File: config.mk
export PLATFORM = asap7
export DESIGN_NAME = lvda_timing_seq
export DESIGN_NICKNAME = d
export VERILOG_FILES = /design/src/rtl/lvda_timing_pkg.sv /design/src/rtl/lvda_bt_ph_counter.sv /design/src/rtl/lvda_timing_seq.sv
export SDC_FILE = /design/constraint.sdc
export NUM_CORES = 1
export LEC_CHECK = 0
export BUFFER_PORTS_ARGS = -buffer_cell BUFx2_ASAP7_75t_R
export CORE_UTILIZATION = 54
export CORNER = TC
export CTS_BUF_LIST = BUFx16f_ASAP7_75t_R
export DETAILED_ROUTE_END_ITERATION = 10
export PLACE_DENSITY = 0.79
export SETUP_SLACK_MARGIN = 5.0
export SLEW_MARGIN = 10
export SYNTH_ARGS = -nofsm -noshare
export SYNTH_HDL_FRONTEND = slang
export SYNTH_SLANG_ARGS = --single-unit
File: constraint.sdc
# times in ps, capacitances in fF
create_clock -name SIM_CLK -period 303 [get_ports SIM_CLK]
set_clock_uncertainty 5 [all_clocks]
set_input_delay 15.15 -clock SIM_CLK [delete_from_list [all_inputs] [get_ports SIM_CLK]]
set_output_delay 15.15 -clock SIM_CLK [all_outputs]
set_load 3 [all_outputs]
File: src/rtl/lvda_timing_pkg.sv
// Shared types and defaults for the LVDA timing sequencer.
//   seq_state_t : sequencer mode (halted, free-running, single bit time)
//   ct_t        : clock time within a bit time (W, X, Y, Z)
package lvda_timing_pkg;

    localparam int unsigned BT_MAX_DEFAULT = 14;
    localparam int unsigned PH_MAX_DEFAULT = 3;
    localparam int unsigned BT_W           = 4;
    localparam int unsigned PH_W           = 2;
    localparam int unsigned DRV_W          = 4;

    typedef enum logic [1:0] {
        ST_HALT,
        ST_RUN,
        ST_STEP
    } seq_state_t;

    typedef enum logic [1:0] {
        CT_W,
        CT_X,
        CT_Y,
        CT_Z
    } ct_t;

    // One-hot drive vector {Z, Y, X, W} for a clock time.
    function automatic logic [DRV_W-1:0] ct_onehot(input ct_t ct);
        return DRV_W'(1) << ct;
    endfunction

endpackage

File: src/rtl/lvda_bt_ph_counter.sv
// Bit-time / phase counter pair.
//   clk, rst_n : clock, async active-low reset (both counters reset to 1)
//   en         : Z-boundary strobe; advances BT, and PH when BT wraps
//   bt, ph     : current bit time 1..BT_MAX, phase 1..PH_MAX
module lvda_bt_ph_counter
    import lvda_timing_pkg::*;
#(
    parameter int unsigned BT_MAX = BT_MAX_DEFAULT,
    parameter int unsigned PH_MAX = PH_MAX_DEFAULT
) (
    input  logic            clk,
    input  logic            rst_n,
    input  logic            en,
    output logic [BT_W-1:0] bt,
    output logic [PH_W-1:0] ph
);

    // Both counters are 1-based and wrap back to 1.
    always_ff @(posedge clk or negedge rst_n) begin
        if (!rst_n) begin
            bt <= BT_W'(1);
            ph <= PH_W'(1);
        end else if (en) begin
            if (bt == BT_W'(BT_MAX)) begin
                bt <= BT_W'(1);
                if (ph == PH_W'(PH_MAX)) begin
                    ph <= PH_W'(1);
                end else begin
                    ph <= ph + PH_W'(1);
                end
            end else begin
                bt <= bt + BT_W'(1);
            end
        end
    end

endmodule

File: src/rtl/lvda_timing_seq.sv
// LVDA timing sequencer: rotates the W/X/Y/Z clock-time drives while running
// or stepping, and tracks bit time / phase.
//   SIM_CLK, SIM_RST   : clock, async active-low reset
//   RUN                : level, continuous sequencing while high
//   STEP               : pulse, one bit time while halted
//   WDA/XDA/YDA/ZDA    : registered one-hot clock-time drives
//   BT, PH             : current bit time and phase (1-based)
//   BT_END, PH_END     : registered end-of-bit-time / end-of-phase markers
//   HALTED             : registered, high while halted
module lvda_timing_seq
    import lvda_timing_pkg::*;
#(
    parameter int unsigned BT_MAX = BT_MAX_DEFAULT,
    parameter int unsigned PH_MAX = PH_MAX_DEFAULT
) (
    input  logic            SIM_CLK,
    input  logic            SIM_RST,
    input  logic            RUN,
    input  logic            STEP,
    output logic            WDA,
    output logic            XDA,
    output logic            YDA,
    output logic            ZDA,
    output logic [BT_W-1:0] BT,
    output logic [PH_W-1:0] PH,
    output logic            BT_END,
    output logic            PH_END,
    output logic            HALTED
);

    seq_state_t       state_q, state_d;
    ct_t              ct_q, ct_d;
    logic [DRV_W-1:0] drv_q, drv_d;
    logic             bt_end_q, bt_end_d;
    logic             ph_end_q, ph_end_d;
    logic             halted_q, halted_d;
    logic             z_end;

    // Mode and clock-time registers plus registered outputs.
    always_ff @(posedge SIM_CLK or negedge SIM_RST) begin
        if (!SIM_RST) begin
            state_q  <= ST_HALT;
            ct_q     <= CT_W;
            drv_q    <= '0;
            bt_end_q <= 1'b0;
            ph_end_q <= 1'b0;
            halted_q <= 1'b1;
        end else begin
            state_q  <= state_d;
            ct_q     <= ct_d;
            drv_q    <= drv_d;
            bt_end_q <= bt_end_d;
            ph_end_q <= ph_end_d;
            halted_q <= halted_d;
        end
    end

    // Next mode / clock time; mode changes only at the Z boundary once active.
    always_comb begin
        state_d  = state_q;
        ct_d     = ct_q;
        z_end    = 1'b0;
        drv_d    = '0;
        bt_end_d = 1'b0;
        ph_end_d = 1'b0;
        halted_d = 1'b1;

        unique case (state_q)
            ST_HALT: begin
                // RUN has priority; a simultaneous STEP is dropped.
                if (RUN) begin
                    state_d = ST_RUN;
                    ct_d    = CT_W;
                end else if (STEP) begin
                    state_d = ST_STEP;
                    ct_d    = CT_W;
                end
            end
            ST_RUN, ST_STEP: begin
                if (ct_q != CT_Z) begin
                    ct_d = ct_t'(ct_q + 2'd1);
                end else begin
                    z_end = 1'b1;
                    ct_d  = CT_W;
                    // RUN at the boundary continues (or converts a step) gaplessly.
                    state_d = RUN ? ST_RUN : ST_HALT;
                end
            end
            default: begin
                state_d = ST_HALT;
                ct_d    = CT_W;
            end
        endcase

        // BT cannot change on an edge entering Z, so current BT marks PH_END.
        if (state_d != ST_HALT) begin
            drv_d    = ct_onehot(ct_d);
            bt_end_d = (ct_d == CT_Z);
            ph_end_d = (ct_d == CT_Z) && (BT == BT_W'(BT_MAX));
            halted_d = 1'b0;
        end
    end

    lvda_bt_ph_counter #(
        .BT_MAX (BT_MAX),
        .PH_MAX (PH_MAX)
    ) u_bt_ph_counter (
        .clk   (SIM_CLK),
        .rst_n (SIM_RST),
        .en    (z_end),
        .bt    (BT),
        .ph    (PH)
    );

    assign {ZDA, YDA, XDA, WDA} = drv_q;
    assign BT_END = bt_end_q;
    assign PH_END = ph_end_q;
    assign HALTED = halted_q;

endmodule
==> out/metrics.cfg, run 1 <==
[critical_path]
timing.rr.end=u_bt_ph_counter.bt[3]
r2r-start=state_q[1]
arrival_ps=258
worst-r2r-setup-slack_ps=58
crit_fanout=5
path_class=reg2reg
endpoint_kind=flip-flop
critPathTopFamily=simple AND/OR/NAND/NOR gates
critPathLaunchType=flip-flop
critPathMostFrequentCell=OR4x1
required_ps=315
r2r_cells=4
slowest_delay_ps=67
cpMaxStageDelayCell=DFFASRHQNx1
cp_cell_sequence=XNOR2x1 > OR4x1 > OR4x1 > NAND2x2
critPathBufInv=0

[worst_hold_path]
hold_path_end=state_q[0]
hold_start=RUN
hold_path.class=in2reg
whs_path_depth=2

[synth]
synth_xor_area_share_pct=5.72
yosysUniqueCellTypes=23
synth_comb_area_leader=simple AND/OR/NAND/NOR gates
yosysTopAreaCell=DFFASRHQNx1
syn_area_sq_um=11.7
synth_top_area_share_pct=51.7
yosysWarnings=1
synthAdderAreaFrac_pct=0
yosys.area_share.simple_pct=15.8
synth.top_cells.by_area=DFFASRHQNx1, INVx1, OR3x1, OR4x1, AND3x1
ys_seq_area_share_pct=51.7
postSynthAreaPerCell_sq_um=0.143
synth_compound_area_share_pct=14.8
synth-seq-cells=16
synth_cells=82

[placed_design]
gp_congestion=0.503
dp_slack_ps=61.5
port_buffers=16
dp_hpwl_microns=143

[status]
status=complete, no violations

[global_routing]
grt_max_degree=14
grt_overflow=0
grt_pass1_vias=752
grt_pass1_wl_microns=336
busiest_layer=M3
use_m4_pct=2.72
grtUsagem2_pct=12.3
grt_util_m3_pct=12.8
grtUsageTotal_pct=6.07

[die]
rows=16
initial_core_util_pct=59.1
die_h_microns=6.66
core_area_sq_um=19.8
die_area_sq_um=44.3
io_pins=17
die_x_microns=6.66

[clock_network]
cts-root-buf=BUFx16f
clk_pin_slew_ps=9
clk_latency_ps=35
tritoncts=done
numCtsBuffers=3
htree_levels=1
clock-sinks=16
cts_buffer_depth=2
ctsResizeCount=0

[timing]
final-hold-violation-count=0
period_needed_ps=245
grt_setup_unrepaired=no
final_max_slew_viol_count=0
setup_viol=0
tns_ps=0
finalCritPeriodShare_pct=81.0
setup_slack_ps=57.5
slew_headroom_pct=77.8
max_freq_mhz=4070
tightest_slew_ps=71.1

[routing]
num_vias=781
viasPerCell=5.21
drt_wl_total_microns=193
initialDrtViolationCount=15
wl_per_cell_microns=1.29
ant_nets=0
dr.pass1.iters=4
drc=0

[run]
maxCapViolations=0

[finish]
fillers=96
diodes=0
seqCellArea_sq_um=6.07
nNetsFinal=123
multi_input_area_sq_um=4.26
syn2layout_area_growth_pct=32.5
final_layout_size_suffix_gt1_share_pct=32.2

[power_and_ir_drop]
p_sw_share_pct=37.1
power.switching_mw=0.137
internal-power_mw=0.233
comb_power_share_pct=42.4
p_leak_nw=10.6
ir_drop_mv=7.94
clkPwrFrac_pct=25.9
pwr-share-seq_pct=31.7
power-per-cell-area_nw_per_um2=23800

cell usage in the layout (no fill, tap or decap), drive strengths merged:
master / Yosys / final
OA21: 3 / 3
DFFASRHQN: 16 / 16
AO21: 4 / 4
OA22: 1 / 1
TIEHI: 1 / 16
AND3: 4 / 4
XNOR2: 4 / 4
OR4: 4 / 4
AO32: 1 / 1
OAI21: 3 / 3
AND2: 1 / 1
AOI21: 1 / 1
NAND3: 1 / 1
BUF: 4 / 24
NOR2: 2 / 2
OR3: 5 / 5
NAND2: 2 / 2
OA211: 3 / 3
INV: 22 / 23
synth_stat cells (all sizes together):
master,number
INV,22
DFFASRHQN,16
OR3,5
AND3,4
AO21,4
BUF,4
OR4,4
XNOR2,4
OA211,3
OA21,3
OAI21,3
NAND2,2
NOR2,2
AND2,1
AO32,1
AOI21,1
NAND3,1
OA22,1
TIEHI,1
power by group through the flow:
stage          clock network (mW)  logic, mW  registers (mW)
4_1_cts                    0.0957      0.157           0.117
3_3_place_gp                    0      0.154           0.117
3_5_place_dp                    0      0.156           0.118
2_1_floorplan                   0      0.135           0.109
5_1_grt                    0.0984      0.164           0.120
6_report                   0.0959      0.157           0.117
registers in the layout, summed over array words and instances (netlist names):
name                count
u_bt_ph_counter.ph      2
ct_q                    2
drv_q                   3
state_q                 2
BT_END                  1
HALTED                  1
u_bt_ph_counter.bt      4
PH_END                  1
routing by layer:
metal | wire [microns] | share of wire, %
M7 | 0 | 0
M6 | 0 | 0
M5 | 5 | 2.6
M4 | 21 | 11
M3 | 104 | 54
M2 | 63 | 33
cells by family (layout without fill, tap and decap cells):
group / after synthesis / count (layout)
AND/OR/NAND/NOR: 19 / 19
flip-flops: 16 / 16
buffers and inverters: 26 / 47
other: 1 / 16
AO/OA/AOI/OAI: 16 / 16
XOR/XNOR: 4 / 4
repair_timing:
action	CTS	global route
hold buffers	3	0
setup buffers	0	0
endpoints found under the hold margin	16	0
area by class of cell:
| cell class | instances | share of cell area (%) |
|---|---|---|
| multi-input combinational | 39 | 27.4 |
| sequential | 16 | 39.1 |
| tie | 16 | 4.51 |
| tap | 32 | 6.01 |
| inverter | 22 | 6.38 |
| timing repair buffer | 21 | 10.0 |
| clock inverter | 1 | 0.376 |
| clock buffer | 3 | 6.20 |
worst max path at each step:
stage,startpoint,endpoint,slack [ps],cells after the start
after floorplan,state_q[0],u_bt_ph_counter.bt[3],49,4
after global placement,state_q[1],u_bt_ph_counter.bt[3],65,4
after detailed placement,state_q[1],u_bt_ph_counter.bt[3],61,4
after CTS,state_q[1],u_bt_ph_counter.bt[3],59,4
after global routing,state_q[1],u_bt_ph_counter.bt[3],52,4
final,state_q[1],u_bt_ph_counter.bt[3],58,4
per-stage QoR:
stage | hold WS (ps) | utilization [%] | std cells | power [mW] | instance area (sq um)
2_1_floorplan | -16.5 | - | 97 | 0.243 | 12.4
3_3_place_gp | 20.7 | 72.1 | 143 | 0.271 | 14.3
6_report | 0.736 | 78.3 | 150 | 0.370 | 15.5
3_5_place_dp | 21.1 | 72.1 | 143 | 0.274 | 14.3
5_1_grt | 0.956 | 78.3 | 150 | 0.382 | 15.5
4_1_cts | 0.335 | 78.3 | 150 | 0.370 | 15.5
Power figures use the tool's default switching activity.
==> run 2: changes to the inputs <==
ABC_AREA = 1   (was default)
CORE_UTILIZATION = 55   (was 54)
clock period = 260 ps   (was 303 ps; I/O delays follow)
==> out/metrics.cfg, run 2 <==
[critical_path]
crit_start=ct_q[0]
slowest_delay_ps=77  ; +10 ps
critPathMostFrequentCell=NAND2x2
cpMaxStageDelayCell=DFFASRHQNx1
r2r_cells=6  ; +2
r2r-start=ct_q[0]
critPathLaunchType=flip-flop
cp_cell_sequence=NOR2x1 > NAND2x2 > INVx1 > NAND2x2 > NAND2x1 > OAI21x1
required_ps=271  ; -45 ps
path_class=reg2reg
crit_fanout=5  ; unchanged
arrival_ps=242  ; -16 ps
endpoint_kind=flip-flop

[placed_design]
dp_hpwl_microns=148  ; +2.9%
port_buffers=16  ; unchanged
place_area_sq_um=15.5  ; +8.8%
gp_congestion=0.485  ; -3.7%
dp_slack_ps=28.4  ; -33.0 ps
placed_cells=153  ; +7.0%

[routing]
initialDrtViolationCount=28  ; +13
drc=0  ; unchanged
num_vias=814  ; +4.2%
wl_per_cell_microns=1.19  ; -7.3%
m2_length_microns=66  ; +4.8%
wl_m3_microns=99  ; -4.8%
dr.pass1.iters=2  ; -2
dr_wl_m4_microns=19  ; -9.5%
drt_wl_total_microns=192  ; -0.52%
viasPerCell=5.06  ; -2.9%
ant_nets=0  ; unchanged

[timing]
final_max_slew_viol_count=0  ; unchanged
tns_ps=0  ; unchanged
period_needed_ps=231  ; -14.1 ps
finalCritPeriodShare_pct=89.0  ; +8.0 points
grt_setup_unrepaired=no
final-hold-violation-count=0  ; unchanged
tightest_slew_ps=60.3  ; -10.9 ps
slew_headroom_pct=81.2  ; +3.4 points
setup_slack_ps=28.6  ; -28.9 ps
setup_viol=0  ; unchanged
max_freq_mhz=4320  ; +6.1%

[die]
die_area_sq_um=46.9  ; +5.7%
initial_core_util_pct=58.6  ; -0.56 points
die_x_microns=6.85  ; +2.8%
rows=17  ; +1
die_h_microns=6.85  ; +2.8%
core_area_sq_um=22.1  ; +11%
io_pins=17  ; unchanged

[finish]
multi_input_area_sq_um=5.45  ; +28%
diodes=0  ; unchanged
layout_common_cells=BUFx2, INVx1, DFFASRHQNx1, TIEHIx1, NAND2x1
nNetsFinal=132  ; +7.3%
reg_top3=u_bt_ph_counter.bt x4, drv_q x3
final_common_cell=BUFx2
final_layout_size_suffix_gt1_share_pct=30.7  ; -1.5 points
seqCellArea_sq_um=6.07  ; unchanged
final_area_sq_um=16.9  ; +8.5%
largest_reg_flops=4  ; unchanged
regMostFlops=u_bt_ph_counter.bt
syn2layout_area_growth_pct=30.5
fin_cells=161  ; +7.3%
fillers=104  ; +8.3%

[synth]
synth_top_area_share_pct=47.0  ; -4.8 points
synth-seq-cells=16  ; unchanged
async_flop_share_pct=100  ; unchanged
yosysWarnings=1  ; unchanged
yosysMostFrequentCell=INVx1
synth_cells=89  ; +8.5%
synth_common_cells=INVx1, DFFASRHQNx1, NAND2x1, NOR2x1
yosysTopAreaCell=DFFASRHQNx1
synth.top_cells.by_area=DFFASRHQNx1, NAND2x1, NOR2x1, INVx1, XOR2x2
syn_area_sq_um=12.9  ; +10%
yosysUniqueCellTypes=19  ; -17%
postSynthAreaPerCell_sq_um=0.145  ; +1.5%
ys.flop_type=DFFASRHQNx1
ys_seq_area_share_pct=47.0  ; -4.8 points

[clock_network]
cts_buffer_depth=2  ; unchanged
clk_latency_ps=36  ; about the same
htree_levels=1  ; unchanged
numCtsBuffers=3  ; unchanged
clk_pin_slew_ps=9  ; about the same
clock-sinks=16  ; unchanged
cts-root-buf=BUFx16f
tritoncts=done

[power_and_ir_drop]
power.total_mw=0.464  ; +25%
ir_drop_mv=11.5  ; +45%
p_leak_nw=11.4  ; +7.5%
power-per-cell-area_nw_per_um2=27500  ; +16%

[worst_hold_path]
hold_path.class=in2reg
hold_start=RUN
whs_path_depth=3  ; +1

[global_routing]
grtUsageTotal_pct=5.42  ; -0.66 points
grt_pass1_wl_microns=331  ; -1.5%
grt_max_degree=14  ; unchanged
grt_overflow=0  ; unchanged
grt_pass1_vias=778  ; +3.5%

[status]
status=complete, no violations

[run]
maxCapViolations=0  ; unchanged

==> run 2: cell count changes after synthesis, sizes merged, moves of 3 or more <==
cell / change
NAND2: +14
NOR2: +10
OA21: -3
AND3: -4
NOR3: +3
OR3: -3
XOR2: +4
OR4: -4
AO21: -4
AOI21: +3
XNOR2: -3
OA211: -3
==> run 2: logic make-up (layout without fill, tap and decap cells) <==
kind of cell	Yosys count	in the layout	share of synthesized area, %
buffers and inverters	24	47	10.5
other	1	16	0.339
AND/OR/NAND/NOR	35	35	28.8
flip-flops	16	16	47.0
AO/OA/AOI/OAI	8	8	7.22
XOR/XNOR	5	5	6.21
==> run 2: power breakdown <==
part           internal, mW  switching, mW  leakage (nW)
registers             0.106         0.0258          2.60
clock network        0.0807         0.0309          1.59
logic                0.0857          0.135          7.24
total                 0.272          0.192          11.4
==> run 2: cell type report <==
type                       count  area share (%)
tap                           34            5.88
clock inverter                 1           0.346
inverter                      21            5.88
sequential                    16            36.0
tie                           16            4.15
timing repair buffer          22            9.69
multi-input combinational     48            32.4
clock buffer                   3            5.71
==> run 2: timing repair <==
| item | in CTS | in global routing |
|---|---|---|
| hold buffers | 4 | 0 |
| endpoints found under the hold margin | 16 | 0 |
| resized for setup | 0 | 0 |
| setup buffers | 0 | 0 |
==> run 2: routing by layer <==
metal | GRT usage [%] | vias to the layer above | share of wire, %
M1 | - | 317 | -
M2 | 10.7 | 431 | 34
M3 | 10.9 | 55 | 52
M4 | 2.49 | 11 | 9.9
M5 | 2.45 | 0 | 3.6
M6 | 0 | 0 | 0
M7 | 0 | - | 0
==> run 2: through the flow <==
step	hold WS (ps)	util [%]
2_1_floorplan	-18.7	-
3_3_place_gp	18.9	70.5
3_5_place_dp	18.9	70.5
4_1_cts	1.25	76.4
5_1_grt	2.47	76.4
6_report	0.381	76.4
==> run 2: critical path, delay by kind of cell, from the launching register on <==
kind / cells / cell delay (ps)
AOI/OAI and AO/OA: 1 / 10
DFF: 1 / 77
and+or+nand+nor: 4 / 100
buffers and inverters: 1 / 18
==> run 2: path summary, 6_finish.rpt <==
kind / end / slack (ps)
max: u_bt_ph_counter.ph[1] / 29
min: state_q[0] / 0.4
max reg2reg: u_bt_ph_counter.ph[1] / 29
min reg2reg: u_bt_ph_counter.bt[3] / 52
max in group asynchronous: PH_END / 180
min in group asynchronous: HALTED / 15
==> run 3: changes to the inputs <==
ABC_AREA = default   (was 1)
CORE_MARGIN = 0.75   (was default)
CORE_UTILIZATION = 54   (was 55)
==> out/metrics.cfg, run 3 (synthesis gave the netlist of run 1 again) <==
[critical_path]
worst-r2r-setup-slack_ps=20  ; -9 ps
slowest_delay_ps=64  ; -13 ps
arrival_ps=252  ; +10 ps
crit_fanout=8  ; +3
endpoint_kind=flip-flop
r2r_cells=6  ; unchanged
path_class=reg2reg
cpMaxStageDelayCell=DFFASRHQNx1
cp_cell_sequence=BUFx3 > NAND2x1 > OR3x1 > OA22x2 > INVx2 > AND3x1
critPathLaunchType=flip-flop
required_ps=272  ; about the same

[clock_network]
tritoncts=done
clk_latency_ps=37  ; about the same
clk_pin_slew_ps=10  ; about the same
htree_levels=1  ; unchanged
numCtsBuffers=3  ; unchanged
clock-sinks=16  ; unchanged
cts_buffer_depth=2  ; unchanged
cts-root-buf=BUFx16f

[finish]
layout_common_cells=INVx1, BUFx2, DFFASRHQNx1, TIEHIx1
fillers=111  ; +6.7%
final_layout_size_suffix_gt1_share_pct=34.4  ; +3.7 points
diodes=0  ; unchanged
reg_top3=u_bt_ph_counter.bt x4, drv_q x3
nNetsFinal=127  ; -3.8%
final_area_sq_um=15.9  ; -5.5%
syn2layout_area_growth_pct=35.8
regMostFlops=u_bt_ph_counter.bt
largest_reg_flops=4  ; unchanged

[routing]
dr.pass1.iters=2  ; unchanged
wl_per_cell_microns=1.21  ; +1.6%
drt_wl_total_microns=189  ; -1.6%
viasPerCell=5.30  ; +4.9%
num_vias=827  ; +1.6%
ant_nets=0  ; unchanged
drc=0  ; unchanged
initialDrtViolationCount=16  ; -43%

[die]
die_x_microns=6.16  ; -10%
die_area_sq_um=37.9  ; -19%
core_area_sq_um=21.3  ; -3.4%
io_pins=17  ; unchanged
rows=17  ; unchanged
initial_core_util_pct=55.0  ; -3.6 points
die_h_microns=6.16  ; -10%

[power_and_ir_drop]
ir_drop_mv=10.4  ; -9.7%
internal-power_mw=0.278  ; +2.3%
clkPwrFrac_pct=25.4  ; +1.4 points
p_sw_share_pct=36.6  ; -4.8 points
comb_power_share_pct=44.8  ; -2.8 points
pwr-share-seq_pct=29.8  ; +1.5 points
p_leak_nw=11.1  ; -2.9%
power-per-cell-area_nw_per_um2=27600  ; +0.15%
power.total_mw=0.439  ; -5.4%
power.switching_mw=0.161  ; -16%

[placed_design]
gp_congestion=0.531  ; +9.6%
port_buffers=16  ; unchanged
dp_hpwl_microns=138  ; -6.8%
place_area_sq_um=14.6  ; -6.0%

[timing]
max_freq_mhz=4160  ; -3.7%
setup_viol=0  ; unchanged
final-hold-violation-count=0  ; unchanged
tns_ps=0  ; unchanged
grt_setup_unrepaired=no
slew_headroom_pct=77.9  ; -3.3 points
period_needed_ps=240  ; +8.79 ps
finalCritPeriodShare_pct=92.4  ; +3.4 points
tightest_slew_ps=70.7  ; +10.4 ps
final_max_slew_viol_count=0  ; unchanged

[global_routing]
grt_pass1_vias=811  ; +4.2%
grt_pass1_wl_microns=327  ; -1.2%
grt_max_degree=14  ; unchanged
grtUsageTotal_pct=7.44  ; +2.0 points
grt_overflow=0  ; unchanged

[worst_hold_path]
hold_path.class=in2async

[run]
maxCapViolations=0  ; unchanged

[status]
status=complete, no violations

run 3: cell types whose count changed in the layout (fill, tap and decap cells not counted), moves of 4 or more:
cell | before | now
AND3x1 | 0 | 4
NAND2x1 | 12 | 1
NOR2x1 | 10 | 2
XOR2x2 | 4 | 0
OR4x1 | 0 | 4
AO21x1 | 0 | 4
run 3: worst max-delay path: cells and delay by family, from the launching register on:
family                 cells  cell delay, ps
AOI/OAI and AO/OA          1              31
buffers and inverters      2              43
and+or+nand+nor            3              76
DFF                        1              64
run 3: stage by stage:
step                util [%]  hold WS (ps)  instances  setup slack, ps
floorplan                  -         -18.7         97             6.01
global placement        68.5          19.3        148             30.3
detailed placement      68.5          19.7        148             26.4
CTS                     74.7         0.274        156             22.0
global route            74.7          2.37        156             14.5
finish                  74.7         0.148        156             19.8
run 3: power groups by stage:
stage | combinational, mW | sequential [mW] | clock [mW]
6_report | 0.197 | 0.131 | 0.111
5_1_grt | 0.208 | 0.133 | 0.114
4_1_cts | 0.198 | 0.131 | 0.112
3_5_place_dp | 0.196 | 0.132 | 0
3_3_place_gp | 0.193 | 0.131 | 0
2_1_floorplan | 0.157 | 0.127 | 0
run 3: cell type report:
type | count | area, sq um | area share, %
tie | 16 | 0.700 | 4.40
timing repair buffer | 25 | 1.90 | 11.9
inverter | 22 | 0.991 | 6.23
sequential | 16 | 6.07 | 38.1
multi-input combinational | 39 | 4.26 | 26.7
clock buffer | 3 | 0.962 | 6.04
clock inverter | 1 | 0.0583 | 0.366
tap | 34 | 0.991 | 6.23
run 3: repair_timing:
| action | 4_1_cts | 5_1_grt |
|---|---|---|
| hold endpoints to repair | 17 | 0 |
| setup buffers | 0 | 0 |
| hold buffers | 4 | 0 |
| gates resized for setup | 0 | 0 |
run 3: path summary, 6_finish.rpt:
| path | from | end |
|---|---|---|
| max in group asynchronous | SIM_RST | BT_END |
| worst min register to register | u_bt_ph_counter.ph[1] | u_bt_ph_counter.ph[1] |
| min in group SIM_CLK | STEP | state_q[1] |
| worst max register to register | state_q[1] | drv_q[2] |
| worst min-delay path | SIM_RST | u_bt_ph_counter.ph[0] |
| worst max-delay path | state_q[1] | drv_q[2] |
run 3: layer usage:
| layer | vias up | GRT usage [%] | routed length [microns] |
|---|---|---|---|
| M2 | 452 | 13.6 | 63 |
| M1 | 321 | - | - |
| M7 | - | 0 | 0 |
| M3 | 40 | 16.1 | 104 |
| M4 | 14 | 2.86 | 14 |
| M5 | 0 | 3.84 | 7 |
| M6 | 0 | 0 | 0 |
